==> config.mk <==
export PLATFORM = ihp-sg13g2
export DESIGN_NAME = star_cam_lut_responder
export DESIGN_NICKNAME = d
export VERILOG_FILES = /design/src/rtl/star_cam_lut_responder.sv
export SDC_FILE = /design/constraint.sdc
export NUM_CORES = 2
export LEC_CHECK = 0
export ABC_AREA = 0
export BUFFER_PORTS_ARGS = -buffer_cell sg13g2_buf_2
export CORE_AREA = 20 20 940 943
export DETAILED_ROUTE_END_ITERATION = 10
export DIE_AREA = 0 0 960 963
export PLACE_DENSITY = 0.4
export SETUP_SLACK_MARGIN = 0.1
export SYNTH_ARGS = -nofsm -noshare
export SYNTH_HDL_FRONTEND = slang
export SYNTH_SLANG_ARGS = --single-unit
==> constraint.sdc <==
create_clock -name clk -period 55.9 [get_ports clk]
set_clock_uncertainty 0.1 [all_clocks]
set_input_delay 16.77 -clock clk [delete_from_list [all_inputs] [get_ports clk]]
set_output_delay 16.77 -clock clk [all_outputs]
set_load 0.005 [all_outputs]
==> src/rtl/star_cam_lut_responder.sv <==
// Responder side of the STAR CAM/SUB and LUT interfaces: holds the CAM value table and
// the exp LUT, loads them serially, and answers match/subtract/exp/sum requests combinationally.
module star_cam_lut_responder #(
  parameter int unsigned ENTRIES = 64,
  parameter int unsigned DW      = 8,
  parameter int unsigned AW      = 6
) (
  input  logic               clk,
  input  logic               reset_n,
  input  logic               cfg_start,
  input  logic               cfg_we,
  input  logic [DW-1:0]      cfg_wdata,
  output logic               ready,
  input  logic               CAMSUB_req,
  input  logic [DW-1:0]      xi,
  output logic [ENTRIES-1:0] i_xi_MV,
  input  logic               FindSub_req,
  input  logic [ENTRIES-1:0] o_xmax_MV,
  input  logic [ENTRIES-1:0] o_xi_MV,
  output logic [ENTRIES-1:0] i_sub_MV,
  input  logic [ENTRIES-1:0] o_sub_MV,
  input  logic [ENTRIES-1:0] o_sum_MV,
  output logic [DW-1:0]      exp,
  output logic [DW-1:0]      Sum_exp,
  output logic [7:0]         miss_cnt,
  output logic               err
);

  localparam int unsigned SW = DW + AW;  // accumulator wide enough for ENTRIES full-scale terms

  typedef enum logic [1:0] {
    IDLE     = 2'd0,
    LOAD_CAM = 2'd1,
    LOAD_LUT = 2'd2,
    READY    = 2'd3
  } state_t;

  state_t            state_q;
  logic [AW-1:0]     ptr_q;
  logic              ready_q;
  logic [7:0]        miss_q;
  logic              err_q;
  logic [DW-1:0]     cam_q [ENTRIES];
  logic [DW-1:0]     lut_q [ENTRIES];

  logic [ENTRIES-1:0] xi_match;
  logic [ENTRIES-1:0] sub_match;
  logic [DW-1:0]      diff;
  logic [SW-1:0]      acc;
  logic [DW-1:0]      sum_sat;
  logic               cam_miss;
  logic               sub_miss;
  logic [8:0]         miss_sum;
  logic [7:0]         miss_d;
  logic               req_err;
  logic               we_err;

  // Index of the highest set bit; an empty vector maps to entry 0.
  function automatic logic [AW-1:0] hi_idx(input logic [ENTRIES-1:0] v);
    hi_idx = '0;
    for (int k = 0; k < int'(ENTRIES); k++) begin
      if (v[k]) hi_idx = AW'(k);
    end
  endfunction

  // CAM searches for the key and for the subtraction result.
  always_comb begin
    xi_match  = '0;
    sub_match = '0;
    diff      = cam_q[hi_idx(o_xmax_MV)] - cam_q[hi_idx(o_xi_MV)];
    for (int k = 0; k < int'(ENTRIES); k++) begin
      xi_match[k]  = (cam_q[k] == xi);
      sub_match[k] = (cam_q[k] == diff);
    end
  end

  // Saturating LUT sum over the selected entries.
  always_comb begin
    acc = '0;
    for (int k = 0; k < int'(ENTRIES); k++) begin
      if (o_sum_MV[k]) acc = acc + SW'(lut_q[k]);
    end
    sum_sat = (acc[SW-1:DW] != '0) ? {DW{1'b1}} : acc[DW-1:0];
  end

  // Miss statistics and error sources, evaluated for the coming edge.
  always_comb begin
    cam_miss = CAMSUB_req && ready_q && (xi_match == '0);
    sub_miss = FindSub_req && ready_q && (sub_match == '0);
    miss_sum = 9'(miss_q) + 9'(cam_miss) + 9'(sub_miss);
    miss_d   = miss_sum[8] ? 8'hFF : miss_sum[7:0];
    req_err  = (CAMSUB_req || FindSub_req) && !ready_q;
    we_err   = cfg_we && ((state_q == IDLE) || (state_q == READY));
  end

  assign i_xi_MV  = (CAMSUB_req && ready_q) ? xi_match : '0;
  assign i_sub_MV = (FindSub_req && ready_q) ? sub_match : '0;
  assign exp      = ready_q ? lut_q[hi_idx(o_sub_MV)] : '0;
  assign Sum_exp  = ready_q ? sum_sat : '0;
  assign ready    = ready_q;
  assign miss_cnt = miss_q;
  assign err      = err_q;

  // Load FSM, tables and statistics; cfg_start restarts from a clean slate in any state.
  always_ff @(posedge clk) begin
    if (!reset_n || cfg_start) begin
      state_q <= reset_n ? LOAD_CAM : IDLE;
      ptr_q   <= '0;
      ready_q <= 1'b0;
      miss_q  <= '0;
      err_q   <= 1'b0;
      for (int k = 0; k < int'(ENTRIES); k++) begin
        cam_q[k] <= '0;
        lut_q[k] <= '0;
      end
    end else begin
      miss_q <= miss_d;
      if (req_err || we_err) err_q <= 1'b1;
      case (state_q)
        LOAD_CAM: begin
          if (cfg_we) begin
            cam_q[ptr_q] <= cfg_wdata;
            ptr_q        <= ptr_q + AW'(1);
            if (ptr_q == AW'(ENTRIES - 1)) state_q <= LOAD_LUT;
          end
        end
        LOAD_LUT: begin
          if (cfg_we) begin
            lut_q[ptr_q] <= cfg_wdata;
            ptr_q        <= ptr_q + AW'(1);
            if (ptr_q == AW'(ENTRIES - 1)) begin
              state_q <= READY;
              ready_q <= 1'b1;
            end
          end
        end
        default: ;
      endcase
    end
  end

endmodule

==> impl_metrics.yaml <==
status:
  status: "finished, final reports clean"
yosys:
  synth_area_um2: 211000
  yosysSeqAreaShare_pct: 24.2
  avgSynthCellArea_um2: 13.4
  yosys-top-cells-count: "buf_1 (2391), o21ai_1 (1638), nand3_1 (1444)"
  yosysTopAreaCell: "dfrbpq_1"
  synthTopCellsByArea: "dfrbpq_1 (24%), mux4_1 (8.6%), buf_1 (8.2%)"
  yosysTopAreaCellShare_pct: 24.2
  yosys_warnings: 1
  yosysMostFrequentCell: "buf_1"
  postSynthCellCount: 15806
  synth_flop_cell: "dfrbpq_1"
  synthDistinctLibCells: 47
  synth-seq-cells: 1042
routing:
  via_per_inst: 6.74
  dr.pass1.iters: 7
  wl_metal2_um: 324000
  wirelength_um: 674000
  ant_nets: 0
  drt_iter0_drc: 5735
  via_count: 106858
  metal3_length_um: 327000
  drc: 0
  wl_metal4_um: 20300
  drt-wirelength-per-cell_um: 42.5
worst_setup_path:
  slowest_stage: "xnor2_1"
  cp.required_ns: 39.03
  rr_worst_depth: 37
  arrival_ns: 35.25
  start_kind: "primary input"
  cp-end-kind: "output port"
  critical_path_class: "primary input to output port"
  cpPeakStageDelay_ns: 0.58
  cpMostUsedCell: "xnor2_1"
  startpoint: "o_sum_MV[0]"
  path_max_fanout: 8
  worstReg2RegStart: "cam_q[3][0]$_SDFFCE_PN0P_"
sta:
  grt_setup_unrepaired: "false"
  tightest_slew_ns: 1.79
  finalCritPeriodShare_pct: 93.2
  fin_setup_tns_ns: 0
  timing.fmax_ghz: 0.0192
  min_period_ns: 52.12
  drv_slew: 0
  slew_headroom_pct: 28.6
  hold_viol: 0
  drv_fanout: 0
  setup_viol: 0
worst_hold_path:
  min_from: "lut_q[1][6]$_SDFFCE_PN0P_"
  hold-path-cell-count: 2
  hold_path_class: "flop to flop"
global_routing:
  grt_use_metal2_pct: 19.7
  overflow: 0
  grt_use_metal4_pct: 0.377
  grt_antenna_before_repair: 23
  grt_pass1_vias: 105244
  gr-usage-metal3_pct: 16.0
  grt_pass1_wl_um: 930000
  gr-usage-all-layers_pct: 8.96
  top_usage_layer: "Metal2"
  grt_start_max_net_pins: 9
die:
  coreArea_um2: 845000
  die_h_um: 963
  rows: 243
  start_util_pct: 25.0
  die-area_um2: 924000
  taps: 0
  floorplan.die.width_um: 960
  io-pin-count: 432
clock_network:
  cts_setup_buffers: 0
  ctsResizeCount: 0
  h-tree-depth: 5
  cts_hold_buf: 0
  clock_latency_ns: 0.46
  cts_buffers: 168
  cts_tree: "built"
  clock_path_buffers: 4
  path_clk_slew_ns: 0.02
  root_buffer: "buf_16"
  cts.sinks: 1042
run:
  drv_cap: 0
final_layout:
  drive_gt1_share_pct: 4.52
  nets: 16112
  area_delta_synth_final_pct: 2.28
  utilization_pct: 25.6
placed_design:
  place_congestion: 0.503
  post-dp-hpwl_um: 561000
  portBuffers: 428
pwr:
  pwr_density_cell_nw_per_um2: 9.04
  leakagePower_nw: 40000
  vdd_drop_max_uv: 816
-- area by class of cell --
cell class	count	area (µm²)
diodes	3	16.3
repair buffers	1697	13100
multi-input cells	11388	133000
fillers	58766	629000
clock buffers	191	8620
flip-flops and latches	1042	51000
tie cells	1042	7560
inverters	495	2710
-- stage by stage --
step                      std cells  instance area, µm²  setup WS (ns)  power [mW]  hold WS, ns
after floorplan               16847              219000           9.70        1.10        0.176
after global placement        15664              207000           3.63        1.14        0.176
after detailed placement      15664              207000           3.47        1.14        0.182
after CTS                     15855              216000           3.41        1.92        0.191
after global routing          15855              216000           1.66        1.96        0.209
final                         15858              216000           3.78        1.95        0.189
-- flip-flops by register name, summed over array words and instances (netlist names) --
register,count
lut_q,512
cam_q,512
err,1
ptr_q,6
miss_cnt,8
state_q,2
ready,1
-- critical path: cells and delay by family --
family / cells / cell delay (ns)
xor+xnor: 22 / 7.00
simple gates: 29 / 6.61
compound gates: 13 / 2.37
buf+inv: 8 / 1.73
mux: 3 / 0.70
-- path summary, 6_finish.rpt --
kind              slack [ns]                        end
setup / recovery        3.78                 Sum_exp[6]
setup reg to reg       48.38     miss_cnt[5]$_SDFF_PP0_
hold reg to reg         0.19  lut_q[1][6]$_SDFFCE_PN0P_
hold / removal          0.19  lut_q[1][6]$_SDFFCE_PN0P_
-- logic make-up after synthesis --
family | count (synthesis) | share of synthesized area, %
DFF | 1042 | 24.2
xor gates and xnor gates | 1934 | 13.3
AOI/OAI and AO/OA | 2584 | 11.8
muxes | 899 | 12.2
and+or+nand+nor | 5971 | 25.6
buffers and inverters | 3375 | 12.9
other | 1 | 0.00344
-- metal layers --
| layer | vias up | part of all wire, % |
|---|---|---|
| Metal2 | 50831 | 48 |
| Metal3 | 2176 | 48 |
| Metal4 | 87 | 3.0 |
| Metal5 | - | 0.35 |
| Metal1 | 53764 | - |
-- cell usage in the layout, fill, tap and decap left out, types with 76 or more instances in the layout --
cell type     n
a21o_1      174
nand3_1    1444
nand4_1     258
or3_1        76
a21oi_1     563
mux2_1      417
mux4_1      475
xnor2_1     992
inv_1       486
nor2b_1     145
buf_2       428
nor3_1      485
xor2_1      942
and3_1       80
and2_1      258
dfrbpq_1   1042
buf_1      1269
and4_1       80
nand3b_1    149
nor4_1      472
tiehi      1042
a221oi_1    106
or2_1       144
nand2_1    1251
buf_16      189
nor2_1      805
nand2b_1    202
o21ai_1    1638
-- report_power, final --
group          total [mW]  switching (mW)  internal, mW
clock network       0.817           0.285         0.494
registers            1.01        0.000366          1.01
logic               0.125          0.0770        0.0457
Note: power is estimated with default switching activity, not from simulation.
